==> src/rtl/bist_pkg.sv <==
// Shared types for the BIST diagnostic fail log: FSM state encoding and
// the layout of one captured failure record.
package bist_pkg;

    localparam int PAT_W  = 3;
    localparam int SIZE   = 6;
    localparam int LENGTH = 8;

    typedef enum logic [1:0] {
        IDLE    = 2'd0,
        LOGGING = 2'd1,
        HOLD    = 2'd2
    } log_state_e;

    // Field order matches rd_entry, MSB first.
    typedef struct packed {
        logic [PAT_W-1:0]  pattern;
        logic [SIZE-1:0]   addr;
        logic [LENGTH-1:0] expected;
        logic [LENGTH-1:0] actual;
    } fail_entry_t;

endpackage

==> src/rtl/fail_fifo.sv <==
// Show-ahead FIFO holding captured failure records. A clear empties it and
// may be combined with a push, which then lands in slot 0.
module fail_fifo #(
    parameter int WIDTH = 25,
    parameter int DEPTH = 4
) (
    input  logic             clk,
    input  logic             rst,
    input  logic             clear,
    input  logic             push,
    input  logic             pop,
    input  logic [WIDTH-1:0] din,
    output logic [WIDTH-1:0] head,
    output logic             full,
    output logic             empty
);

    localparam int AW = $clog2(DEPTH);
    localparam logic [AW:0] PTR_ONE = {{AW{1'b0}}, 1'b1};

    logic [AW:0]      r_wr_ptr;
    logic [AW:0]      r_rd_ptr;
    logic [WIDTH-1:0] r_mem [DEPTH];

    logic             w_pop;
    logic             w_push;
    logic [AW-1:0]    w_wr_idx;

    // Extra pointer MSB tells a full buffer apart from an empty one.
    assign empty = (r_wr_ptr == r_rd_ptr);
    assign full  = (r_wr_ptr[AW] != r_rd_ptr[AW]) &&
                   (r_wr_ptr[AW-1:0] == r_rd_ptr[AW-1:0]);

    assign w_pop    = pop && !empty && !clear;
    assign w_push   = push && (clear || !full || w_pop);
    assign w_wr_idx = clear ? '0 : r_wr_ptr[AW-1:0];

    always_ff @(posedge clk) begin
        if (!rst) begin
            r_wr_ptr <= '0;
            r_rd_ptr <= '0;
        end else if (clear) begin
            r_rd_ptr <= '0;
            r_wr_ptr <= w_push ? PTR_ONE : '0;
        end else begin
            if (w_pop) begin
                r_rd_ptr <= r_rd_ptr + PTR_ONE;
            end
            if (w_push) begin
                r_wr_ptr <= r_wr_ptr + PTR_ONE;
            end
        end
    end

    always_ff @(posedge clk) begin
        if (rst && w_push) begin
            r_mem[w_wr_idx] <= din;
        end
    end

    // Storage is not reset, so an empty FIFO presents zeros instead.
    assign head = empty ? '0 : r_mem[r_rd_ptr[AW-1:0]];

endmodule

==> src/rtl/bist_fail_log.sv <==
// Diagnostic capture stage behind the MBIST top: logs failing compares into
// a small FIFO, counts failures and flags dropped records.
module bist_fail_log
    import bist_pkg::*;
#(
    parameter int SIZE   = 6,
    parameter int LENGTH = 8,
    parameter int DEPTH  = 4,
    parameter int CNT_W  = 8
) (
    input  logic                       clk,
    input  logic                       rst,
    input  logic                       NbarT,
    input  logic                       fail,
    input  logic [PAT_W-1:0]           pattern,
    input  logic [SIZE-1:0]            addr,
    input  logic [LENGTH-1:0]          expected,
    input  logic [LENGTH-1:0]          actual,
    input  logic                       rd_ready,
    output logic                       rd_valid,
    output logic [PAT_W+2*LENGTH+SIZE-1:0] rd_entry,
    output logic [CNT_W-1:0]           fail_count,
    output logic                       overflow,
    output logic                       logging
);

    localparam int EW = PAT_W + 2*LENGTH + SIZE;
    localparam logic [CNT_W-1:0] CNT_ONE = {{(CNT_W-1){1'b0}}, 1'b1};

    log_state_e       r_state;
    logic             r_logging;
    logic [CNT_W-1:0] r_fail_count;
    logic             r_overflow;

    logic             w_clear;
    logic             w_qual;
    logic             w_pop_req;
    logic             w_drop;
    logic             w_full;
    logic             w_empty;
    logic [EW-1:0]    w_din;
    logic [EW-1:0]    w_head;

    // Entering LOGGING from IDLE or HOLD starts a fresh log.
    assign w_clear   = NbarT && (r_state != LOGGING);
    assign w_qual    = fail && NbarT;
    assign w_pop_req = rd_valid && rd_ready;
    assign w_drop    = w_qual && !w_clear && w_full && !w_pop_req;
    assign w_din     = {pattern, addr, expected, actual};

    always_ff @(posedge clk) begin
        if (!rst) begin
            r_state   <= IDLE;
            r_logging <= 1'b0;
        end else begin
            case (r_state)
                IDLE: begin
                    if (NbarT) begin
                        r_state   <= LOGGING;
                        r_logging <= 1'b1;
                    end
                end
                LOGGING: begin
                    if (!NbarT) begin
                        r_state   <= HOLD;
                        r_logging <= 1'b0;
                    end
                end
                HOLD: begin
                    if (NbarT) begin
                        r_state   <= LOGGING;
                        r_logging <= 1'b1;
                    end
                end
                default: begin
                    r_state   <= IDLE;
                    r_logging <= 1'b0;
                end
            endcase
        end
    end

    // Counter includes dropped failures and sticks at its maximum.
    always_ff @(posedge clk) begin
        if (!rst) begin
            r_fail_count <= '0;
        end else if (w_clear) begin
            r_fail_count <= w_qual ? CNT_ONE : '0;
        end else if (w_qual && (r_fail_count != {CNT_W{1'b1}})) begin
            r_fail_count <= r_fail_count + CNT_ONE;
        end
    end

    always_ff @(posedge clk) begin
        if (!rst) begin
            r_overflow <= 1'b0;
        end else if (w_clear) begin
            r_overflow <= 1'b0;
        end else if (w_drop) begin
            r_overflow <= 1'b1;
        end
    end

    fail_fifo #(
        .WIDTH (EW),
        .DEPTH (DEPTH)
    ) u_fail_fifo (
        .clk   (clk),
        .rst   (rst),
        .clear (w_clear),
        .push  (w_qual),
        .pop   (w_pop_req),
        .din   (w_din),
        .head  (w_head),
        .full  (w_full),
        .empty (w_empty)
    );

    assign rd_valid   = !w_empty;
    assign rd_entry   = w_head;
    assign fail_count = r_fail_count;
    assign overflow   = r_overflow;
    assign logging    = r_logging;

endmodule

==> config.mk <==
export PLATFORM = asap7
export DESIGN_NAME = bist_fail_log
export DESIGN_NICKNAME = d
export VERILOG_FILES = /design/src/rtl/bist_pkg.sv /design/src/rtl/fail_fifo.sv /design/src/rtl/bist_fail_log.sv
export SDC_FILE = /design/constraint.sdc
export NUM_CORES = 1
export LEC_CHECK = 0
export ABC_AREA = 1
export BUFFER_PORTS_ARGS = -buffer_cell BUFx2_ASAP7_75t_R
export CAP_MARGIN = 10
export CORE_MARGIN = 1.2
export CORE_UTILIZATION = 47
export CORNER = TC
export DETAILED_ROUTE_END_ITERATION = 6
export GPL_TIMING_DRIVEN = 1
export MAX_ROUTING_LAYER = M5
export PLACE_DENSITY_LB_ADDON = 0.1
export RECOVER_POWER = 25
export SLEW_MARGIN = 20
export SYNTH_ARGS = -nofsm -noshare
export SYNTH_HDL_FRONTEND = slang
export SYNTH_SLANG_ARGS = --single-unit
==> constraint.sdc <==
# times in ps, capacitances in fF
create_clock -name clk -period 330 [get_ports clk]
set_clock_uncertainty 10 [all_clocks]
set_input_delay 33 -clock clk [delete_from_list [all_inputs] [get_ports clk]]
set_output_delay 33 -clock clk [all_outputs]
set_load 0.5 [all_outputs]
==> out/metrics.yaml, run 1 <==
status: "finished, violations left"
violations: "negative setup slack"
cts_buffer_depth: 2
p_int_mw: 1.05
setup_violations: 26
maxSlewHeadroom: 0.621
post-place-ws_ps: 19.2
ys_seq_elements: 119
seq_power_share: 0.408
core_um2: 214
clock_latency_ps: 82
wl_per_cell_um: 1.92
n_fill_cell: 1127
grt-ovfl-total: 0
hp-class: "in2reg"
layout_setup_ws_ps: -15.8
die_h_um: 17.1
p_comb_frac: 0.276
rows: 54
viasPerCell: 6.48
dr_total_vias: 6555
area.growth.synth_to_final_pct: 16.0
crit_path_end_kind: "primary output"
antennaDiodeCount: 0
die_x_um: 17.1
grt_max_degree: 51
worstPathArrival_ps: 303
cp-start-kind: "flip-flop"
tightest_slew_ps: 121
ys_seq_area_frac: 0.340
crit_top_cell: "BUFx3"
grtUsageTotal: 0.109
syn-num-nets: 795
clkSlewWorstSetupHoldPaths_ps: 14
place_hpwl_um: 1270
power_leakage_nw: 108
dpl.cell_count: 913
vdd_ir_drop_max_mv: 3.76
path_class: "reg2out"
ys_types: 27
drt_iter0_drc: 81
htree_num_levels: 4
fmax_mhz: 2890
period_share: 1.05
cpPeakStageDelay_ps: 53
postSynthCellCount: 765
clockRootBuffer: "BUFx4"
p_switching_mw: 0.416
yosysWarnings: 1
cp.required_ps: 287
nNetsFinal: 923
io_buffers: 65
antenna_left: 0
drive_above_1_share: 0.488
cp_slowest_cell: "DFFHQNx1"
die_area_um2: 294
clkSinkCount: 119
drt-pass1-iter-count: 4
synthesis.area_um2: 102
clkPwrFrac: 0.316
final_cells: 1011
synthArstFlopShare: 0
rsz0062_at_grt: "true"
synth_ff_type: "DFFHQNx1"
hold_viol: 0
critical_path.cell_chain: "BUFx3 -> XOR2x2 -> NOR2x2 -> NAND2x2 -> BUFx6f -> OA21x2 -> BUFx3"
period_minus_slack_ps: 346
gp_congestion: 0.555
avgSynthCellArea_um2: 0.134
worstPathMaxFanout: 13
drc: 0
start_util: 0.477
cts_tree: "built"
grt_pass1_vias: 6682
switching_share: 0.284
grt_pass1_wl_um: 3210
wl_um: 1940
ios: 66
maxCapViolations: 0
pwr_density_cell_mw_per_mm2: 12400
cts_buffers: 17
p_total_mw: 1.47
drv_slew: 0
-- layer usage --
metal,wire length [um],track usage,part of all wire
M2,769,0.179,0.40
M3,1040,0.183,0.53
M4,95,0.0234,0.049
M5,38,0.0171,0.020
M6,0,-,0
M7,0,-,0
-- final timing paths --
path | from | end | slack [ps] | cells past startpoint
worst min-delay path | actual[1] | u_fail_fifo.r_mem[1][1]$_DFFE_PP_ | 7 | 5
worst max register to register | u_fail_fifo.r_wr_ptr[2]$_SDFFE_PN0P_ | u_fail_fifo.r_mem[3][17]$_DFFE_PP_ | 14 | 9
worst min register to register | fail_count[4]$_SDFFE_PN0P_ | fail_count[4]$_SDFFE_PN0P_ | 48 | 1
worst max-delay path | u_fail_fifo.r_rd_ptr[1]$_SDFFE_PP0P_ | rd_entry[0] | -16 | 7
-- registers in the layout, indices dropped and copies added (netlist names), named ones only --
signal and count:
fail_count 8, u_fail_fifo.r_mem 100, u_fail_fifo.r_rd_ptr 3, overflow 1
r_state 2, u_fail_fifo.r_wr_ptr 3
-- worst max-delay path: cells and delay by family, from the launching register on --
family                 cells  cell delay (ps)
AO/OA/AOI/OAI              1               25
AND/OR/NAND/NOR            2               33
flip-flops                 1               53
XOR/XNOR                   1               36
buffers and inverters      3               69
-- synthesized netlist by cell type (7+ instances only) --
library cell	instances	area share
AOI21x1	112	0.13
INVx1	99	0.042
NAND2x1	38	0.033
NOR2x2	120	0.17
OA21x2	106	0.11
NOR2x1	46	0.039
BUFx6f	10	0.014
AO21x1	28	0.024
DFFHQNx1	119	0.34
BUFx2	28	0.020
OAI21x1	14	0.016
AND2x2	7	0.0060
-- power groups by stage --
| stage | combinational, mW | sequential (mW) | clock [mW] |
|---|---|---|---|
| CTS | 0.405 | 0.598 | 0.470 |
| detailed placement | 0.381 | 0.611 | 0 |
| global route | 0.430 | 0.602 | 0.483 |
| floorplan | 0.319 | 0.607 | 0 |
| global placement | 0.375 | 0.610 | 0 |
| finish | 0.405 | 0.598 | 0.463 |
-- layout make-up --
| cell class | instances | area, um^2 | area share |
|---|---|---|---|
| Inverter | 100 | 4.42 | 0.0373 |
| Tap cell | 108 | 3.15 | 0.0266 |
| Sequential cell | 119 | 34.7 | 0.293 |
| Timing Repair Buffer | 160 | 13.8 | 0.116 |
| Clock buffer | 29 | 4.99 | 0.0421 |
| Multi-Input combinational cell | 495 | 57.4 | 0.485 |
-- kinds of logic (layout without fill, tap and decap cells) --
family                 Yosys count  in the layout  share of synthesized area
XOR/XNOR                         8              8                     0.0128
buffers and inverters          151            289                     0.0993
AO/OA/AOI/OAI                  261            261                      0.275
flip-flops                     119            119                      0.340
AND/OR/NAND/NOR                226            226                      0.273
-- per-stage QoR --
stage / util / TNS (ps) / hold WS [ps] / cell area [um^2]
after floorplan: - / 0 / 25.6 / 102
after global placement: 0.503 / 0 / 48.1 / 108
after detailed placement: 0.503 / 0 / 48.0 / 108
after CTS: 0.552 / -531 / 2.72 / 118
after global routing: 0.553 / -705 / 3.27 / 119
final: 0.553 / -352 / 6.64 / 119
-- repair_timing --
| item | in CTS | in global routing |
|---|---|---|
| endpoints found under the setup margin | 26 | 26 |
| pin swaps | 1 | 1 |
| cloned | 1 | 0 |
| hold buffers | 57 | 0 |
| setup buffers | 10 | 1 |
| endpoints found under the hold margin | 108 | 0 |
| gates resized for setup | 18 | 15 |
-- placed cells by master (no fill, tap or decap), drive strengths merged --
| cell | count |
|---|---|
| XNOR2 | 3 |
| NOR2 | 166 |
| XOR2 | 5 |
| DFFHQN | 119 |
| AOI211 | 1 |
| AO21 | 28 |
| NAND2 | 39 |
| BUF | 189 |
| NAND3 | 6 |
| AOI21 | 112 |
| OAI21 | 14 |
| INV | 100 |
| AND2 | 9 |
| OA21 | 106 |
| AND3 | 5 |
| NOR3 | 1 |
Note: power is estimated with default switching activity, not from simulation.
==> inputs of run 2 (changes only) <==
--- a/config.mk
+++ b/config.mk
@@ -19,4 +19,6 @@
 export SLEW_MARGIN = 20
 export SYNTH_ARGS = -nofsm -noshare
 export SYNTH_HDL_FRONTEND = slang
+export SYNTH_HIERARCHICAL = 1
+export SYNTH_MINIMUM_KEEP_SIZE = 0
 export SYNTH_SLANG_ARGS = --single-unit
==> run 2 against run 1 <==
  * Die area increased by 0.14%
  * Largest power group is now clock
  * Sequential cell count unchanged
  * Combinational power decreased by 17%
  * Highest routed layer unchanged
  * Sequential share of layout area decreased by 2.7 points
  * The flow still finishes with violations (negative setup slack)
==> out/metrics.yaml, run 2 <==
gp_congestion: 0.578
grt-ovfl-total: 0
maxSlewHeadroom: 0.533
layout_commonest_cell: "OAI21x1"
vdd_ir_drop_max_mv: 4.22
wl_um: 2240
die_h_um: 17.2
place_hpwl_um: 1350
ys_seq_elements: 119
largest_register_ffs: 100
post-place-ws_ps: -17.4
drv_slew: 0
yosys-top-cells-count: "119 x DFFHQNx1, 118 x OAI21x1, 114 x NAND2x1, 104 x INVx1, 80 x OA21x2"
die_area_um2: 294
setup_violations: 125
drc: 0
final_cell_mix: "118 x OAI21x1, 117 x DFFHQNx1, 114 x BUFx2"
cts_buffer_depth: 2
drt-pass1-iter-count: 4
cpPeakStageDelay_ps: 61
avgSynthCellArea_um2: 0.130
cp-start-kind: "flip-flop"
period_share: 1.06
grt_pass1_wl_um: 3550
grtUsageTotal: 0.120
syn-num-nets: 819
worstPathArrival_ps: 416
synth.area.top_cells: "DFFHQNx1 34%, OAI21x1 13%, NAND3x1 12%"
ios: 66
postSynthCellCount: 789
top_register: "u_fail_fifo/r_mem"
hold_viol: 0
clockRootBuffer: "BUFx4"
antenna_left: 0
synthesis.area_um2: 102
yosysTopAreaCell: "DFFHQNx1"
nNetsFinal: 967
grt_pass1_vias: 7112
ys_seq_area_frac: 0.339
drive_above_1_share: 0.405
rows: 54
wl_per_cell_um: 2.12
period_minus_slack_ps: 351
critical_path.cell_chain: "XOR2x1 -> NOR2x1 -> NAND2x2 -> INVx3 -> INVx2 -> AND2x4 -> NOR2x2 -> BUFx3 -> AOI21x1 -> NAND2x2 -> BUFx6f -> BUFx12f -> OAI21x1 -> NAND2x1"
clkSinkCount: 119
io_buffers: 65
worst_hold_slack_ps: 6.44
finish.utilization: 0.611
rsz0062_at_grt: "true"
tightest_slew_ps: 150
layout_setup_ws_ps: -21.0
path_class: "reg2reg"
yosysTopAreaCellShare: 0.339
viasPerCell: 6.84
yosysMostFrequentCell: "DFFHQNx1"
m3_usage: 0.197
cp_slowest_cell: "DFFHQNx1"
yosysWarnings: 33
violations: "negative setup slack"
crit_path_end_kind: "flip-flop"
m4_usage: 0.0209
crit_top_cell: "NAND2x2"
clock_latency_ps: 84
post-route-cell-area_um2: 131
start_util: 0.478
fmax_mhz: 2850
grt_max_degree: 51
drt_iter0_drc: 123
hp-class: "in2reg"
cp.required_ps: 395
gr-usage-m2: 0.208
cts_tree: "built"
placed_area_um2: 111
worstPathMaxFanout: 16
synthArstFlopShare: 0
status: "finished, violations left"
die_x_um: 17.2
ys_types: 28
core_um2: 214
cts_buffers: 17
synth_ff_type: "DFFHQNx1"
power_leakage_nw: 126
area.growth.synth_to_final_pct: 27.8
htree_num_levels: 4
pwr_density_cell_mw_per_mm2: 11300
fin_tns_setup_ps: -1593
grt_busiest_layer: "M2"
maxCapViolations: 0
clkSlewWorstSetupHoldPaths_ps: 15
dr_total_vias: 7239
antennaDiodeCount: 0
n_fill_cell: 1078
## run 2: cell types whose count changed after synthesis, sizes merged, moves of 5 or more
cell   change
NAND3     +71
NAND2     +77
OA21      -26
INV       +11
AOI21     -72
NOR2     -146
BUF        +5
OAI21    +104
## run 2: final cells by class
cell class                      instances  area [um^2]  area share
Multi-Input combinational cell        503         62.2       0.476
Sequential cell                       119         34.7       0.266
Timing Repair Buffer                  185         19.0       0.146
Clock buffer                           24         5.64      0.0431
Inverter                              111         5.07      0.0388
Tap cell                              108         3.15      0.0241
Clock inverter                          8        0.962     0.00736
## run 2: worst max-delay path: cells and delay by family, from the launching register on
kind                      cells  cell delay [ps]
AOI/OAI and AO/OA             2               36
buffers and inverters         5               92
and+or+nand+nor               6              105
xor gates and xnor gates      1               31
DFF                           1               61
## run 2: cells by family after synthesis
group	after synthesis	share of synthesized area
AOI/OAI and AO/OA	266	0.284
and+or+nand+nor	228	0.255
buffers and inverters	167	0.107
xor gates and xnor gates	9	0.0142
DFF	119	0.339
## run 2: what timing repair did
item / CTS / global route
endpoints found under the setup margin: 100 / 128
hold buffers: 58 / 0
gates resized for setup: 79 / 28
pin swaps: 23 / 32
setup buffers: 7 / 3
cloned: 8 / 5
endpoints found under the hold margin: 107 / 0
## run 2: worst paths after layout
| check | start | endpoint | slack (ps) | cells after the start |
|---|---|---|---|---|
| min reg2reg | u_fail_fifo/r_mem[3][1]$_DFFE_PP_ | u_fail_fifo/r_mem[3][1]$_DFFE_PP_ | 41 | 1 |
| min | expected[0] | u_fail_fifo/r_mem[3][8]$_DFFE_PP_ | 6 | 5 |
| max reg2reg | u_fail_fifo/r_rd_ptr[1]$_SDFFE_PP0P_ | u_fail_fifo/r_mem[1][13]$_DFFE_PP_ | -21 | 14 |
| max | u_fail_fifo/r_rd_ptr[1]$_SDFFE_PP0P_ | u_fail_fifo/r_mem[1][13]$_DFFE_PP_ | -21 | 14 |
## run 2: power breakdown
| group | total (mW) | switching (mW) | internal (mW) | leakage (nW) |
|---|---|---|---|---|
| Clock | 0.579 | 0.203 | 0.376 | 9.56 |
| Sequential | 0.556 | 0.0249 | 0.531 | 26.6 |
| Combinational | 0.337 | 0.185 | 0.152 | 90.0 |
| Total | 1.47 | 0.413 | 1.06 | 126 |
## run 2: per-stage QoR
stage | power (mW) | std cells
2_1_floorplan | 0.817 | 789
3_3_place_gp | 0.864 | 946
3_5_place_dp | 0.869 | 946
4_1_cts | 1.47 | 1051
5_1_grt | 1.51 | 1058
6_report | 1.47 | 1058
## run 2: layer usage
layer	share of wire	routed length (um)
M2	0.40	901
M3	0.52	1170
M4	0.053	118
M5	0.020	44
M6	0	0
M7	0	0
==> inputs of run 3 (changes only) <==
--- a/config.mk
+++ b/config.mk
@@ -6,12 +6,12 @@
 export NUM_CORES = 1
 export LEC_CHECK = 0
 export ABC_AREA = 1
-export BUFFER_PORTS_ARGS = -buffer_cell BUFx2_ASAP7_75t_R
 export CAP_MARGIN = 10
 export CORE_MARGIN = 1.2
 export CORE_UTILIZATION = 47
 export CORNER = TC
 export DETAILED_ROUTE_END_ITERATION = 6
+export DONT_BUFFER_PORTS = 1
 export GPL_TIMING_DRIVEN = 1
 export MAX_ROUTING_LAYER = M5
 export PLACE_DENSITY_LB_ADDON = 0.1
==> run 3 against run 2 <==
  * The flow still finishes with violations (negative setup slack)
  * Sequential power is essentially flat
  * Clock-buffer cell count up 2
  * Core utilization fell by 0.35 points
  * Sequential share of layout area grew 0.15 points
  * Die area is the same
  * Highest routed layer unchanged
==> out/metrics.yaml, run 3 (synthesized netlist as in run 2, its figures left out) <==
drt_iter0_drc: 92
worstPathArrival_ps: 410
cts_buffers: 17
maxSlewHeadroom: 0.619
die_h_um: 17.2
regArea_um2: 34.7
status: "finished, violations left"
die_x_um: 17.2
largest_register_ffs: 100
n_fill_cell: 1048
cts_tree: "built"
htree_num_levels: 4
tightest_slew_ps: 122
wl_um: 2290
place_hpwl_um: 1350
grt_max_degree: 51
clkSlewWorstSetupHoldPaths_ps: 14
fmax_mhz: 2900
grt-ovfl-total: 0
io_buffers: 0
top_register: "u_fail_fifo/r_mem"
viasPerCell: 6.84
gp_congestion: 0.591
period_minus_slack_ps: 345
grtUsageTotal: 0.124
drive_above_1_share: 0.385
clkSinkCount: 119
setup_violations: 125
rrSetupSlack_ps: -15
reg2reg_depth: 14
drt-pass1-iter-count: 3
maxCapViolations: 0
layout_commonest_cell: "OAI21x1"
worstPathMaxFanout: 8
rsz0062_at_grt: "true"
grt_pass1_vias: 6902
start_util: 0.478
p_total_mw: 1.44
final_cell_mix: "118 x OAI21x1, 117 x DFFHQNx1, 108 x NAND2x1"
ios: 66
clock_latency_ps: 83
violations: "negative setup slack"
core_um2: 214
pwr_density_cell_mw_per_mm2: 11100
rr_endpoint: "u_fail_fifo/r_mem[0][16]$_DFFE_PP_"
hold_viol: 0
drc: 0
clockRootBuffer: "BUFx4"
r2r_start: "u_fail_fifo/r_wr_ptr[0]$_SDFFE_PN0P_"
path_class: "reg2reg"
dr_total_vias: 7102
post-place-ws_ps: -21.2
cp-start-kind: "flip-flop"
finish.utilization: 0.607
rows: 54
area.growth.synth_to_final_pct: 27.1
fin_tns_setup_ps: -1083
die_area_um2: 294
multiInputGateArea_um2: 61.8
power_leakage_nw: 126
period_share: 1.05
antenna_left: 0
hp-start: "rst"
nNetsFinal: 948
min_to: "u_fail_fifo/r_wr_ptr[1]$_SDFFE_PN0P_"
hp-class: "in2reg"
post-route-cell-area_um2: 130
drv_slew: 0
crit_path_end_kind: "flip-flop"
cts_buffer_depth: 2
vdd_ir_drop_max_mv: 3.89
grt_pass1_wl_um: 3610
placed_area_um2: 106
hold_depth: 4
cp.required_ps: 395
wl_per_cell_um: 2.20
layout_setup_ws_ps: -15.0
antennaDiodeCount: 0
## run 3: cell types whose count changed in the layout (fill, tap and decap cells not counted), sizes merged
| cell | previous run | this run |
|---|---|---|
| INV | 118 | 117 |
| BUF | 209 | 192 |
| CKINVDC | 1 | 0 |
## run 3: area by class of cell
| class | instances | share of cell area |
|---|---|---|
| inverter | 111 | 0.0391 |
| timing repair buffer | 166 | 0.147 |
| tap | 108 | 0.0242 |
| multi-input combinational | 503 | 0.475 |
| clock buffer | 26 | 0.0431 |
| sequential | 119 | 0.267 |
| clock inverter | 6 | 0.00381 |
## run 3: metal layers
metal	wire length (um)	global-route usage	vias up
M5	45	0.0198	0
M3	1200	0.205	272
M6	0	-	0
M2	900	0.211	3991
M1	-	-	2786
M4	145	0.0252	53
M7	0	-	-
## run 3: worst max path at each step
stage                     slack [ps]  cells past startpoint                                 start                                  to
after floorplan                  -80                     16  u_fail_fifo/r_rd_ptr[0]$_SDFFE_PP0P_   u_fail_fifo/r_mem[1][0]$_DFFE_PP_
after global placement           -17                     13  u_fail_fifo/r_rd_ptr[0]$_SDFFE_PP0P_  u_fail_fifo/r_mem[0][17]$_DFFE_PP_
after detailed placement         -21                     13  u_fail_fifo/r_wr_ptr[0]$_SDFFE_PN0P_  u_fail_fifo/r_mem[2][17]$_DFFE_PP_
after CTS                        -13                     14  u_fail_fifo/r_wr_ptr[0]$_SDFFE_PN0P_  u_fail_fifo/r_mem[3][17]$_DFFE_PP_
after global routing             -25                     14  u_fail_fifo/r_rd_ptr[0]$_SDFFE_PP0P_  u_fail_fifo/r_mem[3][10]$_DFFE_PP_
final                            -15                     14  u_fail_fifo/r_wr_ptr[0]$_SDFFE_PN0P_  u_fail_fifo/r_mem[0][16]$_DFFE_PP_
## run 3: repair_timing
| action | CTS | global route |
|---|---|---|
| gates resized for setup | 100 | 14 |
| cloned | 20 | 0 |
| hold buffers | 83 | 9 |
| pin swaps | 59 | 37 |
| hold endpoints to repair | 118 | 12 |
| setup endpoints to repair | 120 | 128 |
| setup buffers | 12 | 2 |
## run 3: critical path, stage by stage, from the launching register on
cell	delay [ps]
DFFHQNx1	56
XOR2x2	40
NOR2x1	12
NAND2x1	23
INVx3	10
INVx2	9
AND2x4	20
NOR2x2	10
BUFx3	22
AOI21x1	20
NAND2x2	20
BUFx12f	26
BUFx12f	25
OAI21x1	13
NAND2x1	12
## run 3: power by group
group	total, mW	internal, mW	switching [mW]
logic	0.330	0.148	0.182
registers	0.556	0.531	0.0253
clock network	0.553	0.362	0.192
total	1.44	1.04	0.399
## run 3: per-stage QoR
stage,std cells,hold slack (ps)
2_1_floorplan,789,25.1
3_3_place_gp,882,26.0
3_5_place_dp,882,26.4
4_1_cts,1028,-63.1
5_1_grt,1039,0.354
6_report,1039,4.86
